`src/rtl/dct_sched.sv`:
```
// Round-robin scheduler sharing one 2D DCT/IDCT engine between N_REQ block producers.
// Grants a requester for a burst of blocks and paces engine start pulses one BLOCK_CYCLES window apart.
`timescale 1ns/1ps
module dct_sched #(
    parameter int N_REQ        = 4,
    parameter int ID_W         = 2,
    parameter int BLOCK_CYCLES = 80,
    parameter int MAX_BURST    = 16
) (
    input  logic                 clk,
    input  logic                 rst,
    input  logic [N_REQ-1:0]     req,
    input  logic [8*N_REQ-1:0]   nblk,
    output logic [N_REQ-1:0]     gnt,
    output logic                 dct_load,
    output logic                 blk_start,
    output logic                 blk_done,
    output logic [ID_W-1:0]      cur_id,
    output logic                 burst_end,
    output logic                 busy,
    output logic [1:0]           dbg_state
);
    // Handshake: req is a level; a requester owns the engine while its gnt bit is high,
    // and gnt is only removed after the burst's final blk_done cycle.
    localparam int OCC_W = (BLOCK_CYCLES > 1) ? $clog2(BLOCK_CYCLES) : 1;

    typedef enum logic [1:0] {S_IDLE, S_START, S_RUN} state_t;

    state_t            state_q, state_d;
    logic [ID_W-1:0]   ptr_q, ptr_d;
    logic [ID_W-1:0]   id_q, id_d;
    logic [7:0]        rem_q, rem_d;
    logic [7:0]        bcnt_q, bcnt_d;
    logic [OCC_W-1:0]  occ_q, occ_d;

    logic              hi_found;
    logic [ID_W-1:0]   hi_id, lo_id, win_id;
    logic [7:0]        hi_nblk, lo_nblk, win_nblk;
    logic              last_occ, cont;

    // Winner is the lowest set index above ptr, else the lowest set index overall.
    always_comb begin
        hi_found = 1'b0;
        hi_id    = '0;
        lo_id    = '0;
        hi_nblk  = '0;
        lo_nblk  = '0;
        for (int i = N_REQ - 1; i >= 0; i--) begin
            if (req[i] && (ID_W'(i) > ptr_q)) begin
                hi_found = 1'b1;
                hi_id    = ID_W'(i);
                hi_nblk  = nblk[8*i +: 8];
            end
            if (req[i]) begin
                lo_id   = ID_W'(i);
                lo_nblk = nblk[8*i +: 8];
            end
        end
        win_id   = hi_found ? hi_id : lo_id;
        win_nblk = hi_found ? hi_nblk : lo_nblk;
    end

    assign last_occ = (state_q == S_RUN) && (occ_q == OCC_W'(BLOCK_CYCLES - 1));
    assign cont     = (rem_q > 8'd1) && (bcnt_q < 8'(MAX_BURST)) && req[id_q];

    always_comb begin
        state_d = state_q;
        ptr_d   = ptr_q;
        id_d    = id_q;
        rem_d   = rem_q;
        bcnt_d  = bcnt_q;
        occ_d   = occ_q;
        case (state_q)
            S_IDLE: begin
                if (|req) begin
                    id_d    = win_id;
                    ptr_d   = win_id;
                    rem_d   = (win_nblk == 8'd0) ? 8'd1 : win_nblk;
                    bcnt_d  = 8'd0;
                    state_d = S_START;
                end
            end
            S_START: begin
                occ_d   = '0;
                bcnt_d  = bcnt_q + 8'd1;
                state_d = S_RUN;
            end
            S_RUN: begin
                occ_d = occ_q + OCC_W'(1);
                if (last_occ) begin
                    rem_d   = rem_q - 8'd1;
                    state_d = cont ? S_START : S_IDLE;
                end
            end
            default: state_d = S_IDLE;
        endcase
    end

    always_ff @(posedge clk or negedge rst) begin
        if (!rst) begin
            state_q <= S_IDLE;
            ptr_q   <= ID_W'(N_REQ - 1);
            id_q    <= '0;
            rem_q   <= '0;
            bcnt_q  <= '0;
            occ_q   <= '0;
        end else begin
            state_q <= state_d;
            ptr_q   <= ptr_d;
            id_q    <= id_d;
            rem_q   <= rem_d;
            bcnt_q  <= bcnt_d;
            occ_q   <= occ_d;
        end
    end

    assign busy      = (state_q != S_IDLE);
    assign gnt       = busy ? (N_REQ'(1) << id_q) : '0;
    assign cur_id    = id_q;
    assign dct_load  = (state_q == S_START);
    assign blk_start = (state_q == S_START);
    assign blk_done  = last_occ;
    assign burst_end = last_occ && !cont;
    assign dbg_state = state_q;
endmodule

```
`config.mk`:
```
export PLATFORM = ihp-sg13g2
export DESIGN_NAME = dct_sched
export DESIGN_NICKNAME = d
export VERILOG_FILES = /design/src/rtl/dct_sched.sv
export SDC_FILE = /design/constraint.sdc
export NUM_CORES = 1
export LEC_CHECK = 0
export BUFFER_PORTS_ARGS = -buffer_cell sg13g2_buf_2
export CORE_MARGIN = 22
export CORE_UTILIZATION = 51
export DETAILED_ROUTE_END_ITERATION = 8
export PLACE_DENSITY = 0.8
export SETUP_SLACK_MARGIN = 0.05
export SYNTH_ARGS = -nofsm -noshare
export SYNTH_HDL_FRONTEND = slang
export SYNTH_SLANG_ARGS = --single-unit
```
`constraint.sdc`:
```
create_clock -name clk -period 1.5 [get_ports clk]
set_clock_uncertainty 0.2 [all_clocks]
set_input_delay 0.225 -clock clk [delete_from_list [all_inputs] [get_ports clk]]
set_output_delay 0.225 -clock clk [all_outputs]
set_load 0.03 [all_outputs]
```
### After elaboration in Yosys (flattened, before gate mapping)

Cells that the tools add are included.

* register bits: 29
* output and inout bits: 13
* word-level logic and storage cells: 73

* add/subtract/negate cells: 3
* magnitude comparators: 6
* equality and inequality tests: 5
* shifts and indexed selects: 1
* multiplexer cells: 33
* reduce and logical (&&, ||, !) cells: 19

Operator list (number)
* 2-to-1 mux 8 bit: 12
* case mux 8 bit (2 select lines): 2
* 2-to-1 mux 2 bit: 10
* case mux 7 bit (2 select lines): 1
* adder 8 x 1 -> 8 bit, second input constant: 1
* > comparator 8 x 1 -> 1 bit, second input constant: 1
* zero test 8 bit: 1
* less-than comparator 8 x 5 -> 1 bit, second input constant: 1
* nonzero test 2 bit: 4
* subtractor 8 x 1 -> 8 bit, second input constant: 1
* adder 7 x 1 -> 7 bit, second input constant: 1
* equality test 7 bit, second input constant: 1
* logical AND 1 bit: 7
* case mux 2 bit (3 select lines): 1
* AND reduction 2 bit: 3
* 2-to-1 mux 1 bit: 5
* > comparator 2 bit, first input constant: 2
* 2-to-1 mux 4 bit: 1
* != test 2 bit, second input constant: 2
* OR reduction 4 bit: 1
* left shift 1 x 2 -> 4 bit, first input constant: 1
* less-than comparator 2 x 3 -> 1 bit, second input constant: 1
* AND reduction 3 bit: 1
* binary-select mux 1 bit (select 2 bit): 1
* other kinds (5): 5

### Depth between registers and ports, before layout

Gate-level depths: netlist of the first run.

* word-level depth: 10
* depth in mapped cells: 9
* gate-level depth less buffers: 7

### Least setup slack after synthesis of the first run

OpenSTA, ideal clock, no wires.

* path type: register to register
* from: register state_q[1], in the netlist dbg_state[1]
* to: register rem_q[0]
* setup time: 0.127 ns
* arrival time: 1.227 ns
* data required time: 1.173 ns
* path slack: -0.054 ns
* stages on the path, launching flop included: 10
* path buffers: 2
* period minus slack after synthesis: 1.554 ns
* cells stage by stage: dfrbpq_1 > buf_8 > nor2_2 > inv_1 > a21oi_2 > a21o_1 > buf_8 > nand4_1 > or4_1 > o21ai_1

* longest elaborated chain between the ends: 4

Ends and longest elaborated chain
* start, declared: RTL line 29 `state_t state_q, state_d;`
* start signal, assigned: RTL line 108 `state_q <= state_d;`
* equality test 2 bit: RTL line 63, 73
* logical AND 1 bit: RTL line 63 `assign last_occ = (state_q == S_RUN) && (occ_q == OCC_W'(BLOCK_CYCLES - 1));`
* != test 2 bit (no source line)
* AND reduction 3 bit (no source line)
* end signal, assigned: RTL line 111 `rem_q <= rem_d;`
* end, declared: RTL line 32 `logic [7:0] rem_q, rem_d;`

Parallel ways exist; a longest one is shown, timed or not.
A chain may end at the register's enable or synchronous reset.

### Worst setup path after layout of the first run

* from: register rem_q[7]
* to: output burst_end

* longest elaborated chain between the ends: 5

Ends and longest elaborated chain
* > comparator 8 x 1 -> 1 bit: RTL line 64 `assign cont = (rem_q > 8'd1) && (bcnt_q < 8'(MAX_BURST)) && req[id_q];`
* logical AND 1 bit (2 in a row): RTL line 64
* zero test 1 bit: RTL line 123 `assign burst_end = last_occ && !cont;`
* logical AND 1 bit: RTL line 123
* end, declared: RTL line 19 `output logic burst_end,`

Every way passes these cells.

==> flow_metrics.tcl, run 1 <==
set metrics [dict create \
    outcome "finished with violations" \
    violations "setup timing" \
    clock-sinks 29 \
    ir_drop_uv 5229 \
    grtUsageTotal 0.07464 \
    ys_seq_area_frac 0.3450 \
    taps 0 \
    drv_fanout 0 \
    antenna_found_initial 0 \
    yosys_warnings 1 \
    worst_slack_ns -0.03481 \
    port-buffer-count 50 \
    routed_wl_um 9653 \
    p_switching_mw 1.357 \
    relSlewSlack 0.8995 \
    crit_family "simple AND/OR/NAND/NOR gates" \
    drv_cap 0 \
    crit_path_max_fanout 2 \
    finalSetupTns_ns -0.03481 \
    cp_slowest_cell "dfrbpq_2" \
    fin_cells 428 \
    path_class "register to output port" \
    yosys.area.top_type "dfrbpq_1" \
    post_drt_wl_per_cell_um 22.55 \
    combPwrFrac 0.448 \
    swShare 0.3616 \
    die_w_um 133.9 \
    pwr-share-clk 0.121 \
    min_period_ns 1.535 \
    rsz0062_at_grt "true" \
    diodes 0 \
    cts_tree "built" \
    die_h_um 133.9 \
    yosysTopAreaCellShare 0.3450 \
    hp-class "register to register" \
    start_kind "register" \
    max_stage_delay_ns 0.19 \
    initial_core_util 0.5278 \
    syn_nets 355 \
    clock.fmax_mhz 651.5 \
    ys_ff_latch 29 \
    drt-pass1-iter-count 4 \
    p_leak_nw 196.3 \
    cts_made_buffers 9 \
    viasPerCell 5.967 \
    postSynthAreaPerCell_um2 12.99 \
    fin_crit_sh 1.023 \
    finalHoldViolations 0 \
    place_congestion 0.5345 \
    max_slew.worst_pin.slew_ns 0.2519 \
    hpwl_um 7594 \
    coreArea_mm2 0.007804 \
    grt_start_max_net_pins 9 \
    synthCells 317 \
    ys_types 36 \
    p_int_mw 2.395 \
    netlist_area_mm2 0.004119 \
    die_area_mm2 0.01792 \
    syn_to_final_growth_pct 24.93 \
    grt-ovfl-total 0 \
    ant_nets 0 \
    drtIter0Drc 181 \
    p_per_area_mw_per_mm2 729.2 \
    vias 2554 \
    setup_violations 1 \
    synthTopCellsByArea "dfrbpq_1, o21ai_1, nand2_1" \
    cts-root-buf "buf_4" \
    boundaryPins 51 \
    critical_path_required_ns 1.07 \
    final_util 0.6594 \
    dp_slack_ns 0.03494 \
    drive_above_1_share 0.2290 \
    whs_ns 0.1163 \
    grt_pass1_vias 2523 \
    drc_errors 0 \
    seq_power_share 0.430 \
    crit_arrival_ns 1.11 \
    clock_latency_ns 0.22 \
    finalNetCount 461 \
    end_kind "output port" \
    critPathBufInv 1 \
    floorplan.rows 23 \
    finalMaxSlewViolations 0 \
    dpl.cell_count 394 \
    htreeDepth 3 \
    grt_pass1_wl_um 15020 \
    cts.path.max_buffers 2 \
    path_cells "nor4_2, nor2b_2, nand3_1, nand3_1, and2_1, buf_8" \
    reg2reg_slack_ns 0.01 \
    crit_top_cell "nand3_1" \
    clk_pin_slew_worst_paths_ns 0.04 \
]
[flip-flops by register name, indices dropped and copies added (netlist names)]
| signal | count |
|---|---|
| bcnt_q | 8 |
| ptr_q | 2 |
| dbg_state | 2 |
| occ_q | 7 |
| cur_id | 2 |
| rem_q | 8 |
[cell type report]
cell class,instances,area [um^2]
clock buffers,13,159.7
clock inverters,3,16.33
fillers,407,2658
inverters,20,114.3
multi-input cells,246,2404
flip-flops and latches,29,1437
repair buffers,117,1014
[per-layer routing]
| metal | vias up | wire, um | GRT usage |
|---|---|---|---|
| Metal1 | 1350 | - | - |
| Metal2 | 1132 | 5123 | 0.1941 |
| Metal3 | 72 | 4132 | 0.1137 |
| Metal4 | 0 | 397 | 0.001065 |
| Metal5 | - | 0 | 0 |
[through the flow]
step	power, mW	area [um^2]
3_3_place_gp	3.079	4736
6_report	3.752	5146
3_5_place_dp	3.127	4736
5_1_grt	3.988	5146
2_1_floorplan	2.680	4124
4_1_cts	3.666	5051
[power by group through the flow]
stage,Combinational (mW),Clock (mW),Sequential [mW]
3_3_place_gp,1.48,0,1.60
6_report,1.68,0.456,1.61
2_1_floorplan,1.10,0,1.58
4_1_cts,1.59,0.468,1.61
3_5_place_dp,1.52,0,1.61
5_1_grt,1.85,0.496,1.64
[worst paths after layout]
kind                          start      endpoint  cells after the start
hold / removal             rem_q[2]      rem_q[2]                      2
setup / recovery           rem_q[7]     burst_end                      6
hold reg to reg            rem_q[2]      rem_q[2]                      2
min in group asynchronous       rst     bcnt_q[7]                      2
setup reg to reg           rem_q[7]  dbg_state[0]                     11
max in group asynchronous       rst      rem_q[4]                      3
[synthesized netlist by cell type]
| cell type | count |
|---|---|
| nand3b_1 | 8 |
| inv_1 | 18 |
| a21oi_2 | 1 |
| nand2_2 | 1 |
| xor2_1 | 1 |
| buf_8 | 3 |
| nand3_1 | 26 |
| dfrbpq_1 | 29 |
| buf_1 | 15 |
| nor2b_1 | 5 |
| or2_1 | 2 |
| nor2_2 | 2 |
| and3_2 | 1 |
| and2_1 | 13 |
| xnor2_1 | 1 |
| nor4_1 | 3 |
| mux4_1 | 1 |
| a21oi_1 | 26 |
| or4_1 | 1 |
| nor3_2 | 1 |
| or3_1 | 2 |
| a22oi_1 | 11 |
| a221oi_1 | 1 |
| a21o_1 | 6 |
| nand2b_1 | 20 |
| mux2_1 | 4 |
| nand4_1 | 11 |
| nor3_1 | 10 |
| o21ai_1 | 38 |
| buf_2 | 3 |
| and3_1 | 1 |
| inv_2 | 2 |
| nor2_1 | 12 |
| buf_4 | 1 |
| nor2b_2 | 1 |
| nand2_1 | 36 |
[kinds of logic after synthesis]
kind of cell              share of synthesized area
and+or+nand+nor                              0.3445
DFF                                          0.3450
muxes                                       0.02687
xor gates and xnor gates                   0.007049
AOI/OAI and AO/OA                            0.1955
buffers and inverters                       0.08107
[cell usage in the layout, fill, tap and decap left out, types with 3 or more instances in the layout]
cell type and instances:
nand3_1 26, dfrbpq_1 20, inv_2 3, a21oi_1 25
buf_2 60, buf_4 11, inv_1 20, dfrbpq_2 9
and2_1 13, nor2_1 12, o21ai_1 38, nand2_1 36
a22oi_1 11, mux2_1 3, nor3_1 9, nand3b_1 8
buf_1 56, nor2b_1 4, a21o_1 6, nand4_1 11
nand2b_1 20
[worst register-to-register path, delay by kind of cell (launching register included)]
kind / cells / stage delay (ns)
and+or+nand+nor: 4 / 0.50
buffers and inverters: 6 / 0.43
DFF: 1 / 0.19
AOI/OAI and AO/OA: 1 / 0.05
[timing repair]
item	4_1_cts	5_1_grt
pin swaps	5	4
setup endpoints to repair	2	15
hold endpoints to repair	1	0
hold buffers	1	0
gates resized for setup	8	18
setup buffers	12	6
Power figures use the tool's default switching activity.
==> inputs of run 2 (changes only) <==
BUFFER_PORTS_ARGS = default   (was -buffer_cell sg13g2_buf_2)
CORE_UTILIZATION = 55   (was 51)
DONT_BUFFER_PORTS = 1   (was default)
PLACE_DENSITY = 0.77   (was 0.8)
==> run 2 against run 1 <==
Compared with the run above: utilization down 1.9 points; the run now ends clean; critical path depth fell by 1; non-clock buffer count fell by 67; register-to-register slack better by 0.11 ns; clock power about the same; worst setup slack better by 0.055 ns.
==> flow_metrics.tcl, run 2 (synthesis results as in run 1) <==
set metrics [dict create \
    path_class "register to output port" \
    dpl.cell_count 326 \
    nFillCells 388 \
    grt_start_max_net_pins 30 \
    drv_cap 0 \
    grt_pass1_wl_um 13960 \
    rsz0062_at_grt "true" \
    clock_latency_ns 0.22 \
    relSlewSlack 0.8667 \
    grt_pass1_vias 2313 \
    min_period_ns 1.480 \
    die_h_um 130.5 \
    die_area_mm2 0.01704 \
    cts_made_buffers 9 \
    drtIter0Drc 158 \
    final_cell_mix "o21ai_1, nand2_1, buf_1" \
    crit_top_cell "nand3_1" \
    crit_path_max_fanout 2 \
    setup_violations 0 \
    final_common_cell "o21ai_1" \
    reg2reg_slack_ns 0.12 \
    taps 0 \
    post_drt_wl_per_cell_um 25.50 \
    finalMaxSlewViolations 0 \
    cp_slowest_cell "dfrbpq_2" \
    cts-root-buf "buf_4" \
    antenna_found_initial 0 \
    dp_slack_ns -0.009827 \
    outcome "finished clean" \
    start_kind "register" \
    holdCritStartpoint "req[3]" \
    floorplan.rows 22 \
    grtUsageTotal 0.07082 \
    diodes 0 \
    cts.path.max_buffers 2 \
    fin_crit_sh 0.9868 \
    drv_fanout 0 \
    initial_core_util 0.5732 \
    syn_to_final_growth_pct 11.63 \
    p_leak_nw 183.4 \
    htreeDepth 3 \
    fin_cells 361 \
    viasPerCell 6.712 \
    coreArea_mm2 0.007185 \
    routed_wl_um 9205 \
    end_kind "output port" \
    ant_nets 0 \
    port-buffer-count 0 \
    wl_metal3_um 4150 \
    rr_endpoint "rem_q[0]" \
    clk_pin_slew_worst_paths_ns 0.04 \
    drive_above_1_share 0.1496 \
    cts_tree "built" \
    hpwl_um 6775 \
    holdPathStages 3 \
    ir_drop_uv 10040 \
    hp-class "primary input to register" \
    die_w_um 130.5 \
    drc_errors 0 \
    top_regs "bcnt_q: 8 flops, rem_q: 8 flops, occ_q: 7 flops" \
    metal2Wirelength_um 4364 \
    max_stage_delay_ns 0.19 \
    finalHoldViolations 0 \
    crit_arrival_ns 1.06 \
    drt-pass1-iter-count 4 \
    rr_worst_depth 6 \
    critical_path_required_ns 1.07 \
    vias 2423 \
    crit_start "rem_q[4]" \
    p_per_area_mw_per_mm2 783.0 \
    max_slew.worst_pin.slew_ns 0.3341 \
    grt-ovfl-total 0 \
    boundaryPins 51 \
    path_cells "nor4_2, nor2b_2, nand3_1, nand3_1, and2_2" \
    min_to "ptr_q[1]" \
    metal4_length_um 690 \
    place_congestion 0.5608 \
    worst_slack_ns 0.01974 \
    clock-sinks 29 \
    clock.fmax_mhz 675.6 \
    rr_startpoint "ptr_q[0]" \
    finalNetCount 394 \
]
[run 2: changes by cell type in the layout (fill, tap and decap cells not counted), sizes merged]
cell,before,now
dlygate4sd3,1,2
buf,129,61
[run 2: through the flow]
| step | power (mW) | area (um^2) | setup TNS (ns) | hold slack, ns | utilization |
|---|---|---|---|---|---|
| floorplan | 2.680 | 4124 | 0 | 0.06974 | - |
| global placement | 2.945 | 4146 | 0 | 0.08803 | 0.5770 |
| detailed placement | 2.972 | 4146 | -0.009827 | 0.09404 | 0.5770 |
| CTS | 3.500 | 4409 | 0 | 0.01346 | 0.6136 |
| global route | 3.829 | 4598 | -0.05435 | 0.01963 | 0.6399 |
| finish | 3.600 | 4598 | 0 | 0.03136 | 0.6399 |
[run 2: critical path, delay by kind of cell, from the launching register on]
kind / cells / cell delay, ns
AND/OR/NAND/NOR: 5 / 0.65
flip-flops: 1 / 0.19
[run 2: power breakdown]
part	switching, mW	internal, mW	total, mW
sequential	0.152	1.43	1.58
clock	0.204	0.255	0.459
combinational	0.941	0.618	1.56
[run 2: area by class of cell]
type,instances,area (um^2),area share
clock buffer,13,159.7,0.03473
timing repair buffer,50,459.0,0.09984
sequential,29,1435,0.3122
multi-input combinational,246,2408,0.5237
clock inverter,3,16.33,0.003552
inverter,20,119.8,0.02605
[run 2: how the worst max path moves through the flow]
stage | slack (ns) | endpoint | cells past startpoint
floorplan | 0.05 | rem_q[0] | 9
global placement | 0.007 | rem_q[5] | 6
detailed placement | -0.01 | rem_q[5] | 6
CTS | 0.03 | rem_q[7] | 1
global route | -0.05 | burst_end | 5
finish | 0.02 | burst_end | 5
[run 2: per-layer routing]
layer / vias up / share of wire / GRT usage
Metal1: 1212 / - / -
Metal2: 1106 / 0.47 / 0.1783
Metal3: 105 / 0.45 / 0.1130
Metal4: 0 / 0.075 / 0
Metal5: - / 0 / 0
[run 2: repair_timing]
action	4_1_cts	5_1_grt
cloned	0	0
setup endpoints to repair	4	25
setup buffers	1	11
endpoints found under the hold margin	31	0
hold buffers	2	0
pin swaps	5	8
gates resized for setup	9	20
==> inputs of run 3 (changes only) <==
ABC_AREA = 1   (was default)
==> run 3 against run 2 <==
Compared with the run above: the flow now finishes with violations (setup timing); cell count up 7.2%; power increased by 2.6%; critical path depth is 3 higher; worst setup slack lost 0.035 ns; sequential share of layout area decreased by 0.26 points; register-to-register slack got worse by 0.03 ns; sequential power about the same; combinational power increased by 4%; via count down 0.45%; area after synthesis decreased by 6.8%; count of clock-buffer cells in the layout unchanged; largest power group is now combinational logic.
==> flow_metrics.tcl, run 3 <==
set metrics [dict create \
    p_int_mw 2.339 \
    cts_tree "built" \
    synth.most_common_cell "nor2_1" \
    ys_types 28 \
    fin_cells 387 \
    port-buffer-count 0 \
    boundaryPins 51 \
    die_w_um 127.6 \
    finalMaxSlewViolations 0 \
    rsz0062_at_grt "true" \
    viasPerCell 6.233 \
    path_class "register to output port" \
    combPwrFrac 0.439 \
    synth_flop_cell "dfrbpq_1" \
    synthTopCellsByArea "dfrbpq_1, a21oi_1, nor2_1" \
    synthCells 320 \
    cts_made_buffers 9 \
    start_kind "register" \
    place_congestion 0.5143 \
    clk_pin_slew_worst_paths_ns 0.04 \
    clock-sinks 29 \
    coreArea_mm2 0.006592 \
    p_switching_mw 1.356 \
    finalHoldViolations 0 \
    placed_area_mm2 0.004030 \
    critical_path_required_ns 1.07 \
    cts-root-buf "buf_4" \
    design_area_mm2 0.004625 \
    final_cell_mix "buf_1, nand2_1, a21oi_1" \
    grt_pass1_vias 2287 \
    relSlewSlack 0.8656 \
    drv_fanout 0 \
    dp_slack_ns -0.01898 \
    dpl.cell_count 343 \
    syn_nets 358 \
    cts.path.max_buffers 2 \
    setup_violations 1 \
    postSynthAreaPerCell_um2 12.00 \
    worst_slack_ns -0.01526 \
    p_leak_nw 144.8 \
    vias 2412 \
    hp-class "primary input to register" \
    netlist_area_mm2 0.003839 \
    syn_to_final_growth_pct 20.46 \
    crit_path_max_fanout 4 \
    ir_drop_uv 7302 \
    diodes 0 \
    post_drt_wl_per_cell_um 23.83 \
    max_slew.worst_pin.slew_ns 0.3369 \
    htreeDepth 3 \
    crit_arrival_ns 1.09 \
    die_area_mm2 0.01627 \
    taps 0 \
    power_mw 3.695 \
    outcome "finished with violations" \
    drc_errors 0 \
    nFillCells 338 \
    finalNetCount 420 \
    seq_power_share 0.435 \
    multi_input_area_mm2 0.002279 \
    swShare 0.3670 \
    final_util 0.7016 \
    die_h_um 127.6 \
    grt_pass1_wl_um 14240 \
    yosysTopAreaCellShare 0.3700 \
    floorplan.rows 21 \
    drive_above_1_share 0.1964 \
    regArea_mm2 0.001432 \
    clock.fmax_mhz 660.0 \
    reg2reg_slack_ns 0.09 \
    top_regs "bcnt_q: 8 flops, rem_q: 8 flops, occ_q: 7 flops" \
    synthTopCellsByCount "nor2_1, a21oi_1, nand2_1" \
    initial_core_util 0.5824 \
    finalSetupTns_ns -0.01526 \
    p_per_area_mw_per_mm2 799.0 \
    min_period_ns 1.515 \
    routed_wl_um 9221 \
    drtIter0Drc 165 \
    ant_nets 0 \
    whs_ns 0.01100 \
    fin_crit_sh 1.010 \
    yosys.area.top_type "dfrbpq_1" \
    drv_cap 0 \
    pwr-share-clk 0.126 \
    drt-pass1-iter-count 4 \
    ys_ff_latch 29 \
    yosys_warnings 1 \
    end_kind "output port" \
    antenna_found_initial 0 \
    hpwl_um 6450 \
    clock_latency_ns 0.23 \
    ys_seq_area_frac 0.3700 \
    final_common_cell "buf_1" \
    grt-ovfl-total 0 \
    grtUsageTotal 0.07882 \
    grt_start_max_net_pins 30 \
    violations "setup timing" \
]
-- run 3: cell types whose count changed after synthesis, moves of 4 or more --
cell      delta
nand4_1      -9
buf_1        -9
mux2_1       -4
nand3_1      -5
and2_1      -12
nand3b_1     -6
nand2_1      +7
nor3_1       +9
inv_1       +17
nand2b_1    -12
a21oi_1     +22
a22oi_1     -10
nor2_1      +40
o21ai_1     -18
-- run 3: power groups by stage --
| stage | Sequential, mW | Clock (mW) | Combinational [mW] |
|---|---|---|---|
| after floorplan | 1.61 | 0 | 0.953 |
| after global placement | 1.58 | 0 | 1.32 |
| after detailed placement | 1.58 | 0 | 1.35 |
| after CTS | 1.57 | 0.466 | 1.43 |
| after global routing | 1.63 | 0.505 | 1.80 |
| final | 1.61 | 0.464 | 1.62 |
-- run 3: worst max-delay path, stage by stage (launching register included) --
cell and delay, ns:
dfrbpq_2 0.22, nand2_2 0.07, nor2_2 0.08, nand2_2 0.06, nor2b_2 0.06, nand4_1 0.09
buf_2 0.11, nor2_2 0.08, buf_8 0.09
-- run 3: final timing paths --
check,startpoint,to,depth (start not counted)
worst min register to register,bcnt_q[7],bcnt_q[7],1
max in group asynchronous,rst,occ_q[4],3
worst max-delay path,occ_q[0],burst_end,8
worst min-delay path,req[0],bcnt_q[2],3
worst max register to register,occ_q[0],rem_q[3],12
min in group asynchronous,rst,bcnt_q[7],2
-- run 3: cell type report --
cell class                      count  area share
Multi-Input combinational cell    245      0.4927
Sequential cell                    29      0.3095
Timing Repair Buffer               59      0.1118
Inverter                           38     0.04786
Clock buffer                       13     0.03452
Clock inverter                      3    0.003531
-- run 3: cells by family after synthesis --
group,after synthesis,share of synthesized area
xor gates and xnor gates,3,0.01134
and+or+nand+nor,167,0.3606
buffers and inverters,46,0.07325
DFF,29,0.3700
AOI/OAI and AO/OA,75,0.1848
-- run 3: routing by layer --
metal	vias to the layer above	wire length [um]	track usage
Metal5	-	60	0
Metal4	2	343	0.003527
Metal3	81	3634	0.1112
Metal2	1119	5184	0.2143
Metal1	1210	-	-
-- run 3: repair_timing --
action	CTS	global route
hold endpoints to repair	29	0
gates cloned	0	0
hold buffers	1	0
setup buffers	18	12
pin swaps	2	10
setup endpoints to repair	7	22
gates resized for setup	16	35
